===== src/rtl/spike_rate_decoder_if.sv =====
// Control and readback bundle for spike_rate_decoder.
// Defining SPIKE_ISI_EN adds the inter-spike-interval readback signals.
interface spike_rate_decoder_if;
  localparam int unsigned RATE_W = 8;

  logic              ena;
  logic              clear;
  logic              spike_in;
  logic [RATE_W-1:0] rate_out;
  logic              rate_valid;
  logic              rate_sat;
`ifdef SPIKE_ISI_EN
  logic [RATE_W-1:0] isi_out;
  logic              isi_valid;
`endif

`ifdef SPIKE_ISI_EN
  modport master (output ena, clear, spike_in,
                  input  rate_out, rate_valid, rate_sat, isi_out, isi_valid);
  modport slave  (input  ena, clear, spike_in,
                  output rate_out, rate_valid, rate_sat, isi_out, isi_valid);
`else
  modport master (output ena, clear, spike_in,
                  input  rate_out, rate_valid, rate_sat);
  modport slave  (input  ena, clear, spike_in,
                  output rate_out, rate_valid, rate_sat);
`endif
endinterface


===== src/rtl/spike_rate_decoder.sv =====
// Counts rising edges of a spike line over back-to-back windows of WINDOW cycles.
// Optional SPIKE_ISI_EN macro adds an inter-spike-interval measurement.
module spike_rate_decoder #(
  parameter int unsigned WINDOW = 1_000_000,
  parameter int unsigned WIN_W  = 24
) (
  input  logic                clk,
  input  logic                rst_n,
  spike_rate_decoder_if.slave bus
);
  localparam int unsigned CNT_W = 8;
  localparam logic [CNT_W-1:0] CNT_MAX = {CNT_W{1'b1}};

  typedef enum logic [0:0] {IDLE, COUNT} state_t;

  state_t           state_q, state_d;
  logic             spike_d;
  logic [WIN_W-1:0] win_cnt, win_cnt_d;
  logic [CNT_W-1:0] spk_cnt, spk_cnt_d;
  logic             sat_q, sat_d;
  logic [CNT_W-1:0] rate_out_q, rate_out_d;
  logic             rate_valid_q, rate_valid_d;
  logic             rate_sat_q, rate_sat_d;

  logic             spk_edge_c;
  logic             win_end_c;
  logic [CNT_W-1:0] spk_next_c;

`ifdef SPIKE_ISI_EN
  logic [CNT_W-1:0] isi_cnt, isi_cnt_d;
  logic             isi_armed, isi_armed_d;
  logic [CNT_W-1:0] isi_out_q, isi_out_d;
  logic             isi_valid_q, isi_valid_d;
`endif

  assign spk_edge_c = bus.spike_in & ~spike_d;
  assign win_end_c  = (win_cnt == WIN_W'(WINDOW - 1));
  assign spk_next_c = (spk_cnt == CNT_MAX) ? spk_cnt : spk_cnt + CNT_W'(1);

  // State and datapath registers
  always_ff @(posedge clk or negedge rst_n) begin
    if (!rst_n) begin
      state_q      <= IDLE;
      spike_d      <= 1'b0;
      win_cnt      <= '0;
      spk_cnt      <= '0;
      sat_q        <= 1'b0;
      rate_out_q   <= '0;
      rate_valid_q <= 1'b0;
      rate_sat_q   <= 1'b0;
`ifdef SPIKE_ISI_EN
      isi_cnt      <= '0;
      isi_armed    <= 1'b0;
      isi_out_q    <= '0;
      isi_valid_q  <= 1'b0;
`endif
    end else begin
      state_q      <= state_d;
      spike_d      <= bus.spike_in;
      win_cnt      <= win_cnt_d;
      spk_cnt      <= spk_cnt_d;
      sat_q        <= sat_d;
      rate_out_q   <= rate_out_d;
      rate_valid_q <= rate_valid_d;
      rate_sat_q   <= rate_sat_d;
`ifdef SPIKE_ISI_EN
      isi_cnt      <= isi_cnt_d;
      isi_armed    <= isi_armed_d;
      isi_out_q    <= isi_out_d;
      isi_valid_q  <= isi_valid_d;
`endif
    end
  end

  // Next state: ena low > clear > window end > edge count.
  // The first ena cycle in IDLE is window cycle 0 (win_cnt is 0 there).
  always_comb begin
    state_d      = state_q;
    win_cnt_d    = win_cnt;
    spk_cnt_d    = spk_cnt;
    sat_d        = sat_q;
    rate_out_d   = rate_out_q;
    rate_valid_d = 1'b0;
    rate_sat_d   = rate_sat_q;
`ifdef SPIKE_ISI_EN
    isi_cnt_d    = isi_cnt;
    isi_armed_d  = isi_armed;
    isi_out_d    = isi_out_q;
    isi_valid_d  = 1'b0;
`endif

    if (!bus.ena || (state_q == COUNT && bus.clear)) begin
      state_d   = bus.ena ? COUNT : IDLE;
      win_cnt_d = '0;
      spk_cnt_d = '0;
      sat_d     = 1'b0;
`ifdef SPIKE_ISI_EN
      isi_cnt_d   = '0;
      isi_armed_d = 1'b0;
`endif
    end else begin
      state_d = COUNT;
      if (state_q == COUNT && win_end_c) begin
        rate_out_d   = spk_edge_c ? spk_next_c : spk_cnt;
        rate_sat_d   = sat_q | (spk_edge_c & (spk_cnt == CNT_MAX));
        rate_valid_d = 1'b1;
        win_cnt_d    = '0;
        spk_cnt_d    = '0;
        sat_d        = 1'b0;
      end else begin
        win_cnt_d = win_cnt + WIN_W'(1);
        if (spk_edge_c) begin
          spk_cnt_d = spk_next_c;
          sat_d     = sat_q | (spk_cnt == CNT_MAX);
        end
      end
`ifdef SPIKE_ISI_EN
      // Interval runs across window boundaries; only clear/IDLE re-arm it
      if (spk_edge_c) begin
        if (isi_armed) begin
          isi_out_d   = isi_cnt;
          isi_valid_d = 1'b1;
        end
        isi_cnt_d   = CNT_W'(1);
        isi_armed_d = 1'b1;
      end else if (isi_armed && isi_cnt != CNT_MAX) begin
        isi_cnt_d = isi_cnt + CNT_W'(1);
      end
`endif
    end
  end

  assign bus.rate_out   = rate_out_q;
  assign bus.rate_valid = rate_valid_q;
  assign bus.rate_sat   = rate_sat_q;
`ifdef SPIKE_ISI_EN
  assign bus.isi_out    = isi_out_q;
  assign bus.isi_valid  = isi_valid_q;
`endif

endmodule


===== src/flat_wrapper.sv =====
// flat-port wrapper written by rule: the top's interface ports become plain ports
module spike_rate_decoder_flat 
#(
  parameter int unsigned WINDOW = 1_000_000,
  parameter int unsigned WIN_W  = 24
)
  (clk, rst_n, bus_ena, bus_clear, bus_spike_in, bus_rate_out, bus_rate_valid, bus_rate_sat);
  spike_rate_decoder_if bus_i ();
  input  logic clk;
  input  logic rst_n;
  input wire logic [$bits(bus_i.ena)-1:0] bus_ena;
  input wire logic [$bits(bus_i.clear)-1:0] bus_clear;
  input wire logic [$bits(bus_i.spike_in)-1:0] bus_spike_in;
  output wire logic [$bits(bus_i.rate_out)-1:0] bus_rate_out;
  output wire logic [$bits(bus_i.rate_valid)-1:0] bus_rate_valid;
  output wire logic [$bits(bus_i.rate_sat)-1:0] bus_rate_sat;
  assign bus_i.ena = bus_ena;
  assign bus_i.clear = bus_clear;
  assign bus_i.spike_in = bus_spike_in;
  assign bus_rate_out = bus_i.rate_out;
  assign bus_rate_valid = bus_i.rate_valid;
  assign bus_rate_sat = bus_i.rate_sat;
  spike_rate_decoder #(.WINDOW(WINDOW), .WIN_W(WIN_W)) u_core (.clk(clk), .rst_n(rst_n), .bus(bus_i));
endmodule

===== config.mk =====
export PLATFORM = ihp-sg13g2
export DESIGN_NAME = spike_rate_decoder_flat
export DESIGN_NICKNAME = d
export VERILOG_FILES = /design/src/rtl/spike_rate_decoder_if.sv /design/src/rtl/spike_rate_decoder.sv /design/src/flat_wrapper.sv
export SDC_FILE = /design/constraint.sdc
export NUM_CORES = 1
export LEC_CHECK = 0
export BUFFER_PORTS_ARGS = -buffer_cell sg13g2_buf_1
export CAP_MARGIN = 20
export CORE_ASPECT_RATIO = 0.8
export CORE_MARGIN = 30
export CORE_UTILIZATION = 60
export DETAILED_ROUTE_END_ITERATION = 16
export MAX_ROUTING_LAYER = Metal4
export PLACE_DENSITY = 0.82
export SLEW_MARGIN = 25
export SYNTH_ARGS = -nofsm -noshare
export SYNTH_HDL_FRONTEND = slang
export SYNTH_SLANG_ARGS = --single-unit

===== constraint.sdc =====
create_clock -name clk -period 2.5 [get_ports clk]
set_clock_uncertainty 0.2 [all_clocks]
set_input_delay 0.25 -clock clk [delete_from_list [all_inputs] [get_ports clk]]
set_output_delay 0.25 -clock clk [all_outputs]
set_load 0.01 [all_outputs]

===== ihp-sg13g2_excerpts/config.mk =====
# Some lines of ihp-sg13g2/config.mk
# The design's config.mk overrides what is set with ?=.
export DONT_USE_CELLS += \
sg13g2_lgcp_1 \
sg13g2_sighold \
sg13g2_slgcp_1 \
sg13g2_dfrbp_2
export CORE_MARGIN ?= 17.5
export PLACE_DENSITY ?= 0.65
export MIN_ROUTING_LAYER    ?= Metal2
export MAX_ROUTING_LAYER    ?= Metal5

===== ihp-sg13g2_excerpts/tech.lef =====
# Some lines of ihp-sg13g2/lef/sg13g2_tech.lef
LAYER Metal1
  TYPE ROUTING ;
  DIRECTION HORIZONTAL ;
  PITCH 0.42 ;
  WIDTH 0.16 ;
END Metal1
LAYER Metal2
  TYPE ROUTING ;
  DIRECTION VERTICAL ;
  PITCH 0.48 ;
  WIDTH 0.20 ;
END Metal2
LAYER Metal3
  TYPE ROUTING ;
  DIRECTION HORIZONTAL ;
  PITCH 0.42 ;
  WIDTH 0.20 ;
END Metal3
LAYER Metal4
  TYPE ROUTING ;
  DIRECTION VERTICAL ;
  PITCH 0.48 ;
  WIDTH 0.20 ;
END Metal4
LAYER Metal5
  TYPE ROUTING ;
  DIRECTION HORIZONTAL ;
  PITCH 0.42 ;
  WIDTH 0.20 ;
END Metal5
# Some lines of ihp-sg13g2/lef/sg13g2_stdcell.lef
SITE CoreSite
  CLASS CORE ;
  SIZE 0.48 BY 3.78 ;
END CoreSite

===== ihp-sg13g2_excerpts/setRC.tcl =====
# Some lines of ihp-sg13g2/setRC.tcl
# kohm/um and pF/um, for estimates until the routed wires are extracted.
set_layer_rc -layer Metal2 -resistance 2.53519E-03 -capacitance 1.69121E-04
set_layer_rc -layer Metal3 -resistance 1.54329E-03 -capacitance 1.82832E-04
set_layer_rc -layer Metal4 -resistance 6.31424E-04 -capacitance 1.66454E-04
set_layer_rc -layer Metal5 -resistance 6.84051E-04 -capacitance 8.57431E-05
set_wire_rc -signal -resistance 2.07259E-03 -capacitance 1.73072E-04
set_wire_rc -clock -resistance 2.48603E-03 -capacitance 1.44812E-04

===== ihp-sg13g2_excerpts/cells.lib =====
/* An excerpt, not the whole library; the values are those that the flow read. Cells: for some kinds
   of gate, the type with the most instances after synthesis of the first run. It also covers part
   of the worst setup path after synthesis of the first run. Delay tables are given for some arcs of
   that path, cut to the rows and columns near its slews and loads. Of an arc's conditions, only
   those that set its delay on the path are kept. Everything else is left out. */
/* ihp-sg13g2/lib/sg13g2_stdcell_typ_1p20V_25C.lib */
library (sg13g2_stdcell_typ_1p20V_25C) {
  delay_model : table_lookup;
  capacitive_load_unit (1,pf);
  leakage_power_unit : "1pW";
  time_unit : "1ns";
  voltage_unit : "1V";
  nom_temperature : 25;
  nom_voltage : 1.2;
  operating_conditions (sg13g2_stdcell_typ_1p20V_25C) {
    process : 1;
    temperature : 25;
    voltage : 1.2;
  }
  lu_table_template (TIMING_DELAY_7x7ds1) {
    variable_1 : input_net_transition;
    variable_2 : total_output_net_capacitance;
  }
  cell (sg13g2_buf_8) {
    area : 23.5872;
    pin (X) {
      direction : "output";
      function : "A";
      timing () {
        related_pin : "A";
        timing_sense : positive_unate;
        timing_type : combinational;
        cell_rise (TIMING_DELAY_7x7ds1) {
          index_1 ("0.0186, 0.0966, 0.174");
          index_2 ("0.001, 0.1872");
          values ( \
            "0.0558704, 0.128711", \
            "0.0936785, 0.167695", \
            "0.118276, 0.194256" \
          );
        }
      }
    }
    pin (A) {
      direction : "input";
      capacitance : 0.00856578;
    }
  }
  cell (sg13g2_dfrbpq_1) {
    area : 48.9888;
    cell_leakage_power : 510.516;
    pin (Q) {
      direction : "output";
      function : "IQ";
      timing () {
        related_pin : "CLK";
        timing_sense : non_unate;
        timing_type : rising_edge;
        cell_fall (TIMING_DELAY_7x7ds1) {
          index_1 ("0.0186, 0.0966, 0.174");
          index_2 ("0.001, 0.0234, 0.039");
          values ( \
            "0.154285, 0.209118, 0.243731", \
            "0.191894, 0.246853, 0.281603", \
            "0.217177, 0.272107, 0.306819" \
          );
        }
      }
    }
    pin (CLK) {
      direction : "input";
      capacitance : 0.00276968;
    }
    pin (D) {
      direction : "input";
      capacitance : 0.00141962;
    }
    pin (RESET_B) {
      direction : "input";
      capacitance : 0.00508666;
    }
    ff (IQ,IQN) {
      clear : "RESET_B'";
      clocked_on : "CLK";
      next_state : "D";
    }
  }
  cell (sg13g2_mux2_1) {
    area : 18.144;
    cell_leakage_power : 246.339;
    pin (X) {
      direction : "output";
      function : "(!S*A0)+(S*A1)";
      timing () {
        related_pin : "S";
        timing_sense : negative_unate;
        timing_type : combinational;
        when : "(A0 * !A1)";
        cell_fall (TIMING_DELAY_7x7ds1) {
          index_1 ("0.0186, 0.0966");
          index_2 ("0.001, 0.0234, 0.039");
          values ( \
            "0.138607, 0.204684, 0.240811", \
            "0.171992, 0.237997, 0.274246" \
          );
        }
      }
    }
    pin (A0) {
      direction : "input";
      capacitance : 0.00278055;
    }
    pin (A1) {
      direction : "input";
      capacitance : 0.00288461;
    }
    pin (S) {
      direction : "input";
      capacitance : 0.00505031;
    }
  }
  cell (sg13g2_nand4_1) {
    area : 10.8864;
    pin (Y) {
      direction : "output";
      function : "!(A*B*C*D)";
      timing () {
        related_pin : "D";
        timing_sense : negative_unate;
        timing_type : combinational;
        cell_fall (TIMING_DELAY_7x7ds1) {
          index_1 ("0.0186, 0.0966");
          index_2 ("0.001, 0.0234");
          values ( \
            "0.0829563, 0.26089", \
            "0.108794, 0.289985" \
          );
        }
      }
    }
    pin (A) {
      direction : "input";
      capacitance : 0.00287103;
    }
    pin (B) {
      direction : "input";
      capacitance : 0.00301034;
    }
    pin (C) {
      direction : "input";
      capacitance : 0.00302907;
    }
    pin (D) {
      direction : "input";
      capacitance : 0.00299934;
    }
  }
  cell (sg13g2_nor2_1) {
    area : 7.2576;
    cell_leakage_power : 82.9235;
    pin (Y) {
      direction : "output";
      function : "!(A+B)";
    }
    pin (A) {
      direction : "input";
      capacitance : 0.00304068;
    }
    pin (B) {
      direction : "input";
      capacitance : 0.00291906;
    }
  }
  cell (sg13g2_nor4_2) {
    area : 21.7728;
    pin (Y) {
      direction : "output";
      function : "!(A+B+C+D)";
      timing () {
        related_pin : "A";
        timing_sense : negative_unate;
        timing_type : combinational;
        cell_rise (TIMING_DELAY_7x7ds1) {
          index_1 ("0.174, 0.3294");
          index_2 ("0.001, 0.0468, 0.078");
          values ( \
            "0.153314, 0.431654, 0.616906", \
            "0.175937, 0.465974, 0.651832" \
          );
        }
      }
      timing () {
        related_pin : "B";
        timing_sense : negative_unate;
        timing_type : combinational;
        cell_rise (TIMING_DELAY_7x7ds1) {
          index_1 ("0.0186, 0.0966, 0.174");
          index_2 ("0.001, 0.0468, 0.078");
          values ( \
            "0.106402, 0.381209, 0.565723", \
            "0.131772, 0.407908, 0.592791", \
            "0.148284, 0.429142, 0.614416" \
          );
        }
      }
    }
    pin (A) {
      direction : "input";
      capacitance : 0.00575888;
    }
    pin (B) {
      direction : "input";
      capacitance : 0.00571716;
    }
    pin (C) {
      direction : "input";
      capacitance : 0.00567206;
    }
    pin (D) {
      direction : "input";
      capacitance : 0.00553397;
    }
  }
}

# == Word-level counts from Yosys, hierarchy flattened ==
# Index checks and enable logic that the tools add are counted.
# word_totals
register_bits,45
in_bits,5
output_inout_bits,10
elab_cells,37
# classes
addsub,2
eq_ne,2
n_mux,13
n_bitwise,6
reduce_logical,6
# op_table
cell,n
$mux 24,2
$mux 8,4
$add 24x1->24 const B,1
$eq 24x20->1 const B,1
$add 8x1->8 const B,1
$eq 8x8->1 const B,1
$mux 1,7
$reduce_bool 3->1,1
$and 1x1->1,2
$logic_and 1x1->1,2
$not 1->1,2
$or 1x1->1,2
$reduce_and 2->1,1
$logic_not 1->1,1
$logic_or 1x1->1,1

# == Logic depth before layout (Yosys ltp) ==
# Gate-level depths: netlist of the first run.
# depth
word_depth,5
ltp_mapped,7
depth_no_buf,4

# == Worst setup path before layout of the first run ==
# Ideal clock, no wire load.
# synth_timing
kind,reg2reg
from,register u_core.win_cnt[6]
to,register u_core.rate_out_q[4] (netlist: u_core.bus.rate_out[4])
setup_ps,122
arrival_ps,1086
required_time_ps,2178
slack_ps,1092
stages_incl_launch_ff,6
n_path_buf,1
synth_period_minus_slack_ps,1408
cell_sequence,dfrbpq_1 > nor4_2 > nand4_1 > nor4_2 > buf_8 > mux2_1
# synth_between
elab_chain_len,3
# synth_rtl
item,line_no,text
start: declaration,spike_rate_decoder.sv:18,"logic [WIN_W-1:0] win_cnt, win_cnt_d;"
start signal: assignment,spike_rate_decoder.sv:60,win_cnt <= win_cnt_d;
$eq 24x20->1,spike_rate_decoder.sv:37,assign win_end_c = (win_cnt == WIN_W'(WINDOW - 1));
$logic_and 1x1->1,spike_rate_decoder.sv:103,if (state_q == COUNT && win_end_c) begin
$reduce_and 2->1 (no source line),n/a,
end signal: assignment,spike_rate_decoder.sv:63,rate_out_q <= rate_out_d;
end: declaration,spike_rate_decoder.sv:21,"logic [CNT_W-1:0] rate_out_q, rate_out_d;"
# Every way passes these cells.
# A chain may end at the register's enable or synchronous reset.

# == Worst setup path in the final report of the first run ==
# layout_timing
from,register u_core.win_cnt[6]
to,register u_core.win_cnt[17]
# layout_between
elab_chain_len,4
elab_cells_between_ends,5
cone_classes,1 x add/sub; 1 x eq/ne; 2 x mux; 1 x reduce/logical
# layout_rtl
item,line_no,text
"parallel branches: the longest is 2 deep, another holds $add 24x1->24",n/a,
$mux 24 *,spike_rate_decoder.sv:103,
$mux 24 *,spike_rate_decoder.sv:92,if (!bus.ena || (state_q == COUNT && bus.clear)) begin
net u_core.win_cnt_d[17],spike_rate_decoder.sv:18,
# Mark *: on every way through the listed nets, which the timed path passes.

# == Cells and area after synthesis of the first run, for the excerpt's cell types ==
# synth_cell_usage
lib_cell,n,area_um2
dfrbpq_1,45,2204.5
nor2_1,16,116.1
mux2_1,12,217.7
nand4_1,10,108.9
nor4_2,4,87.1
buf_8,2,47.2
other types (24),121,1351.7
all cells,210,4133.2

# == Cell delays on the worst setup path before layout of the first run ==
# Ideal clock, no wire load.
# synth_launch
kind,reg2reg
launch_clk_at_ns,0.0000
# synth_arcs
lib_cell,pins,edge_in_out,input_transition_ns,load_cap_pF,arc_delay_ns
dfrbpq_1,CLK->Q,rise->fall,0.0000,0.0199,0.1917
nor4_2,B->Y,fall->rise,0.0688,0.0031,0.1355
nand4_1,D->Y,rise->fall,0.0934,0.0203,0.2637
nor4_2,A->Y,fall->rise,0.2531,0.0087,0.2127
buf_8,A->X,rise->rise,0.1603,0.0459,0.1322
mux2_1,S->X,rise->fall,0.0420,0.0014,0.1499
# synth_capture
arrival_ns,1.0856
required_time_ns,2.1781
slack_ns,1.0925

==> results of run 1 <==
[worst max-delay path: stages, from the launching register on]
cell and delay, ns:
dfrbpq_1 0.24, nand4_1 0.35, or4_1 0.36, buf_1 0.17, or3_1 0.16, a221oi_1 0.15
[metal layers]
| layer | vias up | routed length, um |
|---|---|---|
| Metal5 | - | 0 |
| Metal4 | 0 | 89 |
| Metal3 | 26 | 3100 |
| Metal2 | 808 | 3360 |
| Metal1 | 877 | - |
[flip-flops by register name (all words and copies together), names as in the netlist]
signal                 count
u_core.bus.rate_valid      1
u_core.state_q             1
u_core.bus.rate_sat        1
u_core.bus.rate_out        8
u_core.win_cnt            24
u_core.spk_cnt             8
u_core.sat_q               1
u_core.spike_d             1
[worst max-delay path by stage]
stage,from,end,slack [ns],depth (start not counted)
finish,u_core.win_cnt[6]$_DFF_PN0_,u_core.win_cnt[17]$_DFF_PN0_,0.73,5
detailed placement,u_core.win_cnt[6]$_DFF_PN0_,u_core.win_cnt[17]$_DFF_PN0_,0.76,5
CTS,u_core.win_cnt[6]$_DFF_PN0_,u_core.win_cnt[17]$_DFF_PN0_,0.74,5
global placement,u_core.win_cnt[6]$_DFF_PN0_,u_core.bus.rate_out[1]$_DFFE_PN0P_,0.78,5
floorplan,u_core.win_cnt[6]$_DFF_PN0_,u_core.bus.rate_out[4]$_DFFE_PN0P_,1.09,5
global route,u_core.win_cnt[6]$_DFF_PN0_,u_core.bus.rate_out[0]$_DFFE_PN0P_,0.61,5
[cell families (layout without fill, tap and decap cells)]
| group | Yosys count | in the layout |
|---|---|---|
| compound gates | 29 | 29 |
| xor+xnor | 15 | 15 |
| buf+inv | 13 | 48 |
| flops | 45 | 45 |
| mux | 12 | 12 |
| simple gates | 96 | 96 |
[cell usage in the layout (no fill, tap or decap), drive strengths merged]
cell type | synthesis | final
xnor2 | 11 | 11
and3 | 3 | 3
xor2 | 4 | 4
o21ai | 10 | 10
nor3 | 9 | 9
buf | 8 | 38
and2 | 5 | 5
nand3 | 7 | 7
nand2b | 1 | 1
nor4 | 10 | 10
or3 | 8 | 8
or4 | 4 | 4
nand2 | 11 | 11
mux2 | 12 | 12
and4 | 9 | 9
nand3b | 2 | 2
a21o | 3 | 3
nor2b | 1 | 1
inv | 5 | 8
a21oi | 12 | 12
dfrbpq | 45 | 45
dlygate4sd3 | 0 | 2
nand4 | 10 | 10
nor2 | 16 | 16
a221oi | 4 | 4
[power breakdown]
group	internal (uW)	switching, uW
clock network	136	155
registers	975	3.50
logic	9.20	20.8
total	1120	179
[metrics by stage]
step           area (um2)  hold WS [ns]  setup slack (ns)  power, uW
3_3_place_gp         4200        0.0745             0.781       1020
4_1_cts              4380         0.117             0.745       1300
3_5_place_dp         4200         0.109             0.758       1020
5_1_grt              4380         0.123             0.608       1330
6_report             4380         0.114             0.727       1300
2_1_floorplan        4130        0.0635              1.09       1000
[final cells by class]
cell class | instances | area share [%]
Sequential cell | 45 | 50.3
Multi-Input combinational cell | 152 | 40.1
Timing Repair Buffer | 31 | 5.59
Clock buffer | 9 | 2.98
Inverter | 5 | 0.621
Clock inverter | 3 | 0.373
==> impl_metrics.env, run 1 <==
export IMPL_hold_viol_final=0
export IMPL_drive_gt1_share_pct=7.35
export IMPL_muxShareOfSynthArea_pct=5.27
export IMPL_seqCellArea_mm2=0.00220
export IMPL_ant_nets=0
export IMPL_port_buffers=14
export IMPL_reg2reg_from="u_core.win_cnt[6]$_DFF_PN0_"
export IMPL_required_ns=2.39
export IMPL_maxCapViolations=0
export IMPL_r2r_cells=5
export IMPL_drc=0
export IMPL_synth_nets=215
export IMPL_synth_compound_area_share_pct=7.16
export IMPL_worstSkewPairLatency_ns=0.23
export IMPL_tap_cells=0
export IMPL_synth_cell_types=30
export IMPL_wl_mm=6.55
export IMPL_dp_hpwl_mm=4.92
export IMPL_top_usage_layer="Metal2"
export IMPL_yosysSeqAreaShare_pct=53.3
export IMPL_arrival_ns=1.66
export IMPL_crit_path_max_fanout=8
export IMPL_synthTopCellsByArea="dfrbpq_1 53%, mux2_1 5.3%, xnor2_1 3.9%"
export IMPL_layout_cells_non_filler=245
export IMPL_period_share_pct=70.9
export IMPL_p_leak_uw=0.157
export IMPL_cts_buffer_depth=2
export IMPL_antenna_cells=0
export IMPL_root_buffer="buf_4"
export IMPL_ys_ff_latch=45
export IMPL_synth_common_cells="45 x dfrbpq_1, 16 x nor2_1, 12 x a21oi_1, 12 x mux2_1"
export IMPL_p_per_area_mw_per_mm2=297
export IMPL_synth_warnings=1
export IMPL_synth_xor_area_share_pct=5.27
export IMPL_worstSetupEndpointType="flip-flop"
export IMPL_firstDrtPassIters=4
export IMPL_postCtsSetupRepairBufs=0
export IMPL_row_count=19
export IMPL_grt_util_metal3_pct=7.62
export IMPL_grt_pass1_wl_mm=10.5
export IMPL_rsz0062_at_grt="no"
export IMPL_postSynthAreaPerCell_um2=19.7
export IMPL_nNetsFinal=249
export IMPL_fin_setup_tns_ns=0
export IMPL_r2r_setup_slack_ns=0.73
export IMPL_pin_count=15
export IMPL_grtUsagemetal4_pct=0.0223
export IMPL_hold_buffers=2
export IMPL_min_delay_path_class="input port to asynchronous set/reset pin"
export IMPL_routabilityCongestion=0.617
export IMPL_grt_pass1_vias=1770
export IMPL_die_h_um=134
export IMPL_yosys_area_top_type_share_pct=53.3
export IMPL_overflow=0
export IMPL_vias=1711
export IMPL_utilization_pct=66.2
export IMPL_relSlewSlack_pct=82.4
export IMPL_dieArea_mm2=0.0205
export IMPL_antenna_found_initial=0
export IMPL_synth_most_common_cell="dfrbpq_1"
export IMPL_layout_min_cycle_time_ns=1.77
export IMPL_cts_tree="built"
export IMPL_vdd_drop_max_mv=1.95
export IMPL_worstReg2RegEnd="u_core.win_cnt[17]$_DFF_PN0_"
export IMPL_critPathKind="flip-flop to flip-flop"
export IMPL_cts_sinks=45
export IMPL_fanout_violations=0
export IMPL_use_metal2_pct=10.4
export IMPL_yosys_area_share_simple_pct=24.8
export IMPL_ys_flop_type="dfrbpq_1"
export IMPL_setup_viol=0
export IMPL_fp_coreArea_mm2=0.00662
export IMPL_drt_initial_drc_count=84
export IMPL_ctsResizeCount=0
export IMPL_dp_cells=231
export IMPL_grt_usage_pct=6.16
export IMPL_synth_comb_area_leader="simple AND/OR/NAND/NOR gates"
export IMPL_synthCells=210
export IMPL_worst_pin_slew_ns=0.441
export IMPL_clkTransAtPathRegs_ns=0.05
export IMPL_fill_cells=327
export IMPL_area_delta_synth_final_pct=6.01
export IMPL_die_w_um=153
export IMPL_start_util_pct=62.4
export IMPL_vias_per_cell=6.98
export IMPL_clock_fmax_mhz=564
export IMPL_grt_max_degree=9
export IMPL_syn_cell_area_mm2=0.00413
export IMPL_multi_input_area_mm2=0.00176
export IMPL_status="complete, no violations"
export IMPL_routedWlPerCell_um=26.7
export IMPL_h_tree_depth=3
export IMPL_numCtsBuffers=9
export IMPL_synth_area_leader_cell="dfrbpq_1"
export IMPL_cp_start_kind="flip-flop"
export IMPL_maxSlewViolCount=0
(Power assumes the default switching activity.)
==> inputs of run 2 (changes only) <==
- CORE_UTILIZATION: 60 -> 59
- PLACE_DENSITY: 0.82 -> 0.81
- clock period: 2.5 -> 1.85 ns (I/O delays scaled with it)
==> run 2 against run 1 <==
Compared with the run above: die area increased by 0.98%; combinational power increased by 38%; sequential power increased by 35%; worst setup slack got worse by 0.54 ns; largest power group unchanged.
==> impl_metrics.env, run 2 (synthesis results as in run 1) <==
export IMPL_status="complete, no violations"
export IMPL_wl_metal3_mm=3.09
export IMPL_vias=1713
export IMPL_layout_commonest_cell="dfrbpq_1"
export IMPL_p_leak_uw=0.163
export IMPL_drc=0
export IMPL_power_uw=1760
export IMPL_r2r_setup_slack_ns=0.19
export IMPL_critPathSlowestCell="or4_1"
export IMPL_layout_min_cycle_time_ns=1.66
export IMPL_cpPeakStageDelay_ns=0.36
export IMPL_dr_wl_metal4_um=147
export IMPL_crit_chain="nand4_1, or4_1, buf_1, or3_1, a221oi_1"
export IMPL_fill_cells=305
export IMPL_largest_reg_flops=24
export IMPL_maxSlewViolCount=0
export IMPL_antenna_cells=0
export IMPL_drt_initial_drc_count=81
export IMPL_cts_tree="built"
export IMPL_row_count=19
export IMPL_arrival_ns=1.55
export IMPL_intPower_uw=1520
export IMPL_p_per_area_mw_per_mm2=398
export IMPL_combPwrFrac_pct=2.4
export IMPL_crit_path_max_fanout=8
export IMPL_area_delta_synth_final_pct=7.11
export IMPL_required_ns=1.74
export IMPL_period_share_pct=89.8
export IMPL_p_clk_share_pct=22.6
export IMPL_p_switching_uw=246
export IMPL_ctsResizeCount=0
export IMPL_antenna_found_initial=0
export IMPL_overflow=0
export IMPL_rsz0062_at_grt="no"
export IMPL_die_w_um=154
export IMPL_routedWlPerCell_um=26.5
export IMPL_root_buffer="buf_4"
export IMPL_nNetsFinal=253
export IMPL_worstSetupEndpointType="flip-flop"
export IMPL_cp_start_kind="flip-flop"
export IMPL_critPathKind="flip-flop to flip-flop"
export IMPL_setup_worst_path_end="u_core.win_cnt[17]$_DFF_PN0_"
export IMPL_reg2reg_from="u_core.win_cnt[9]$_DFF_PN0_"
export IMPL_start_util_pct=61.8
export IMPL_dieArea_mm2=0.0207
export IMPL_numCtsBuffers=9
export IMPL_cts_buffer_depth=2
export IMPL_postLayoutSetupSlackWorst_ns=0.189
export IMPL_pin_count=15
export IMPL_grt_pass1_vias=1782
export IMPL_tap_cells=0
export IMPL_vdd_drop_max_mv=4.51
export IMPL_min_delay_path_class="flip-flop to flip-flop"
export IMPL_worstSkewPairLatency_ns=0.23
export IMPL_drive_gt1_share_pct=7.63
export IMPL_fin_setup_tns_ns=0
export IMPL_grt_pass1_wl_mm=10.5
export IMPL_holdPathStages=2
export IMPL_maxCapViolations=0
export IMPL_startpoint="u_core.win_cnt[9]$_DFF_PN0_"
export IMPL_r2r_cells=5
export IMPL_regMostFlops="u_core.win_cnt"
export IMPL_clkTransAtPathRegs_ns=0.05
export IMPL_p_sw_share_pct=14.0
export IMPL_firstDrtPassIters=4
export IMPL_setup_viol=0
export IMPL_cts_sinks=45
export IMPL_vias_per_cell=6.88
export IMPL_grt_usage_pct=6.22
export IMPL_wl_metal2_mm=3.35
export IMPL_hold_worst_slack_ns=0.0893
export IMPL_worstReg2RegEnd="u_core.win_cnt[17]$_DFF_PN0_"
export IMPL_fp_coreArea_mm2=0.00669
export IMPL_crit_family="simple AND/OR/NAND/NOR gates"
export IMPL_most_common_layout_cells="45 x dfrbpq_1, 31 x buf_1, 16 x nor2_1"
export IMPL_dp_hpwl_mm=4.79
export IMPL_clock_fmax_mhz=602
export IMPL_ant_nets=0
export IMPL_seq_power_share_pct=75.1
export IMPL_h_tree_depth=3
export IMPL_die_h_um=135
export IMPL_wl_mm=6.59
export IMPL_port_buffers=14
export IMPL_critical_path_cell_count=5
export IMPL_hold_viol_final=0
export IMPL_hp_start="u_core.sat_q$_DFFE_PN0P_"
export IMPL_fanout_violations=0
export IMPL_path_buf_inv=1
export IMPL_worst_pin_slew_ns=0.335
export IMPL_relSlewSlack_pct=86.7
export IMPL_routabilityCongestion=0.612
export IMPL_post_place_ws_ns=0.270
export IMPL_grt_max_degree=9
## run 2: worst min-delay path by stage
stage,to,slack [ns]
finish,u_core.sat_q$_DFFE_PN0P_,0.09
detailed placement,u_core.sat_q$_DFFE_PN0P_,0.08
CTS,u_core.sat_q$_DFFE_PN0P_,0.09
global placement,u_core.sat_q$_DFFE_PN0P_,0.08
global route,u_core.bus.rate_out[1]$_DFFE_PN0P_,0.1
floorplan,u_core.spike_d$_DFF_PN0_,0.02
## run 2: timing repair
item	in CTS	in global routing
setup buffers	0	0
endpoints found under the hold margin	2	0
hold buffers	2	0
## run 2: routing by layer
metal	GRT usage, %	up-vias	part of all wire (%)
Metal1	-	889	-
Metal2	10.6	794	51
Metal3	7.61	30	47
Metal4	0	0	2.2
Metal5	-	-	0
## run 2: final cells by class
type / instances / area (um2) / area share [%]
clock buffers: 9 / 131 / 2.95
clock inverters: 3 / 16.3 / 0.369
inverters: 5 / 27.2 / 0.615
multi-input cells: 152 / 1760 / 39.7
flip-flops and latches: 45 / 2200 / 49.8
repair buffers: 35 / 290 / 6.56
## run 2: worst reg2reg max path: stages, from the launching register on
cell and delay (ns):
dfrbpq_1 0.25, nand4_1 0.23, or4_1 0.36, buf_1 0.18
or3_1 0.16, a221oi_1 0.14
## run 2: power by group through the flow
| stage | registers [uW] | clock network, uW | logic (uW) |
|---|---|---|---|
| finish | 1320 | 397 | 41.4 |
| global route | 1320 | 441 | 46.1 |
| CTS | 1320 | 405 | 41.6 |
| detailed placement | 1340 | 0 | 39.0 |
| global placement | 1340 | 0 | 38.8 |
| floorplan | 1340 | 0 | 16.2 |
## run 2: per-stage QoR
step                      utilization (%)  std cells  area (um2)
after floorplan                         -        210        4130
after global placement               63.5        235        4250
after detailed placement             63.5        235        4250
after CTS                            66.2        249        4430
after global routing                 66.2        249        4430
final                                66.2        249        4430
==> inputs of run 3 (changes only) <==
- CORE_UTILIZATION: 59 -> 50
- PLACE_DENSITY: 0.81 -> 0.7
- clock period: 1.85 -> 1.7 ns (I/O delays scaled with it)
==> run 3 against run 2 <==
Compared with the run above: combinational power up 11%; core utilization down 11 points; global-route usage down 0.094 points; fmax up 5.9%; worst hold slack worse by 0.051 ns; wire length up 4.6%; sequential cell count unchanged; sequential share of layout area down 0.30 points; largest cell class unchanged.
==> impl_metrics.env, run 3 (synthesis results as in run 1) <==
export IMPL_status="complete, no violations"
export IMPL_rsz0062_at_grt="no"
export IMPL_setup_viol=0
export IMPL_maxSlewViolCount=0
export IMPL_fin_setup_tns_ns=0
export IMPL_top_usage_layer="Metal2"
export IMPL_fanout_violations=0
export IMPL_grt_max_degree=9
export IMPL_placed_area_mm2=0.00427
export IMPL_ant_nets=0
export IMPL_vias=1727
export IMPL_die_h_um=141
export IMPL_drt_initial_drc_count=78
export IMPL_regMostFlops="u_core.win_cnt"
export IMPL_vias_per_cell=6.85
export IMPL_cp_start_kind="flip-flop"
export IMPL_period_share_pct=92.3
export IMPL_routabilityCongestion=0.587
export IMPL_routedWlPerCell_um=27.3
export IMPL_crit_path_max_fanout=5
export IMPL_use_metal2_pct=10.4
export IMPL_clkTransAtPathRegs_ns=0.05
export IMPL_port_buffers=14
export IMPL_clock_fmax_mhz=638
export IMPL_required_ns=1.59
export IMPL_relSlewSlack_pct=87.8
export IMPL_layout_commonest_cell="dfrbpq_1"
export IMPL_p_leak_uw=0.241
export IMPL_grtUsagemetal4_pct=0.0599
export IMPL_start_util_pct=51.4
export IMPL_die_w_um=162
export IMPL_grt_util_metal3_pct=7.49
export IMPL_drive_gt1_share_pct=8.73
export IMPL_fill_cells=437
export IMPL_maxCapViolations=0
export IMPL_grt_usage_pct=6.13
export IMPL_overflow=0
export IMPL_layout_cells_non_filler=252
export IMPL_design_area_mm2=0.00445
export IMPL_vdd_drop_max_mv=6.54
export IMPL_numCtsBuffers=9
export IMPL_area_delta_synth_final_pct=7.77
export IMPL_root_buffer="buf_4"
export IMPL_h_tree_depth=3
export IMPL_dieArea_mm2=0.0228
export IMPL_wl_mm=6.89
export IMPL_layout_min_cycle_time_ns=1.57
export IMPL_row_count=21
export IMPL_largest_reg_flops=24
export IMPL_most_common_layout_cells="45 x dfrbpq_1, 31 x buf_1, 16 x nor2_1"
export IMPL_worstSkewPairLatency_ns=0.23
export IMPL_grt_pass1_wl_mm=11.4
export IMPL_hold_viol_final=0
export IMPL_utilization_pct=55.4
export IMPL_tap_cells=0
export IMPL_pin_count=15
export IMPL_grt_pass1_vias=1859
export IMPL_p_per_area_mw_per_mm2=431
export IMPL_antenna_cells=0
export IMPL_worst_pin_slew_ns=0.307
export IMPL_antenna_found_initial=0
export IMPL_min_delay_path_class="input port to asynchronous set/reset pin"
export IMPL_cts_tree="built"
export IMPL_cts_buffer_depth=2
export IMPL_firstDrtPassIters=4
export IMPL_startpoint="u_core.win_cnt[6]$_DFF_PN0_"
export IMPL_arrival_ns=1.46
export IMPL_critPathKind="flip-flop to flip-flop"
export IMPL_cts_sinks=45
export IMPL_postCtsSetupRepairBufs=0
export IMPL_dp_hpwl_mm=5.10
export IMPL_reg2reg_from="u_core.win_cnt[6]$_DFF_PN0_"
export IMPL_worstSetupEndpointType="flip-flop"
export IMPL_drc=0
export IMPL_hold_worst_slack_ns=0.0379
export IMPL_dp_cells=238
export IMPL_nNetsFinal=256
export IMPL_fp_coreArea_mm2=0.00804
run 3: changes by cell type in the layout (fill, tap and decap cells not counted):
cell | previous run | this run
buf_2 | 1 | 4
run 3: final cells by class:
class | instances | area, um2 | area share (%)
clock buffer | 9 | 131 | 2.93
clock inverter | 3 | 16.3 | 0.367
inverter | 5 | 27.2 | 0.611
multi-input combinational | 152 | 1760 | 39.5
sequential | 45 | 2200 | 49.5
timing repair buffer | 38 | 318 | 7.13
run 3: timing repair:
item | 4_1_cts | 5_1_grt
hold endpoints to repair | 7 | 0
gates resized for setup | 0 | 0
setup endpoints to repair | 0 | 0
hold buffers | 2 | 0
run 3: power by group:
part           switching [uW]  internal, uW
logic                    31.6          14.3
clock network             236           200
registers                4.90          1430
run 3: critical path, stage by stage (launching register included):
cell and delay [ns]:
dfrbpq_1 0.24, nor4_2 0.15, nand4_1 0.24, buf_1 0.16
nor3_1 0.28, a221oi_1 0.16
run 3: path summary, 6_finish.rpt:
| path | depth (start not counted) | endpoint | slack [ns] |
|---|---|---|---|
| max in group asynchronous | 3 | u_core.bus.rate_out[7]$_DFFE_PN0P_ | 0.86 |
| hold reg to reg | 2 | u_core.sat_q$_DFFE_PN0P_ | 0.09 |
| setup / recovery | 5 | u_core.win_cnt[17]$_DFF_PN0_ | 0.13 |
| hold / removal | 1 | u_core.win_cnt[2]$_DFF_PN0_ | 0.04 |
| min in group clk | 2 | u_core.sat_q$_DFFE_PN0P_ | 0.09 |
| setup reg to reg | 5 | u_core.win_cnt[17]$_DFF_PN0_ | 0.13 |
run 3: metal layers:
metal | wire length, um | share of wire (%)
Metal5 | 0 | 0
Metal4 | 88 | 1.3
Metal3 | 3310 | 48
Metal2 | 3490 | 51
run 3: through the flow:
step | total power (uW) | setup slack, ns
2_1_floorplan | 1480 | 0.292
3_3_place_gp | 1500 | 0.176
3_5_place_dp | 1500 | 0.147
4_1_cts | 1930 | 0.140
5_1_grt | 1980 | 0.0450
6_report | 1920 | 0.131
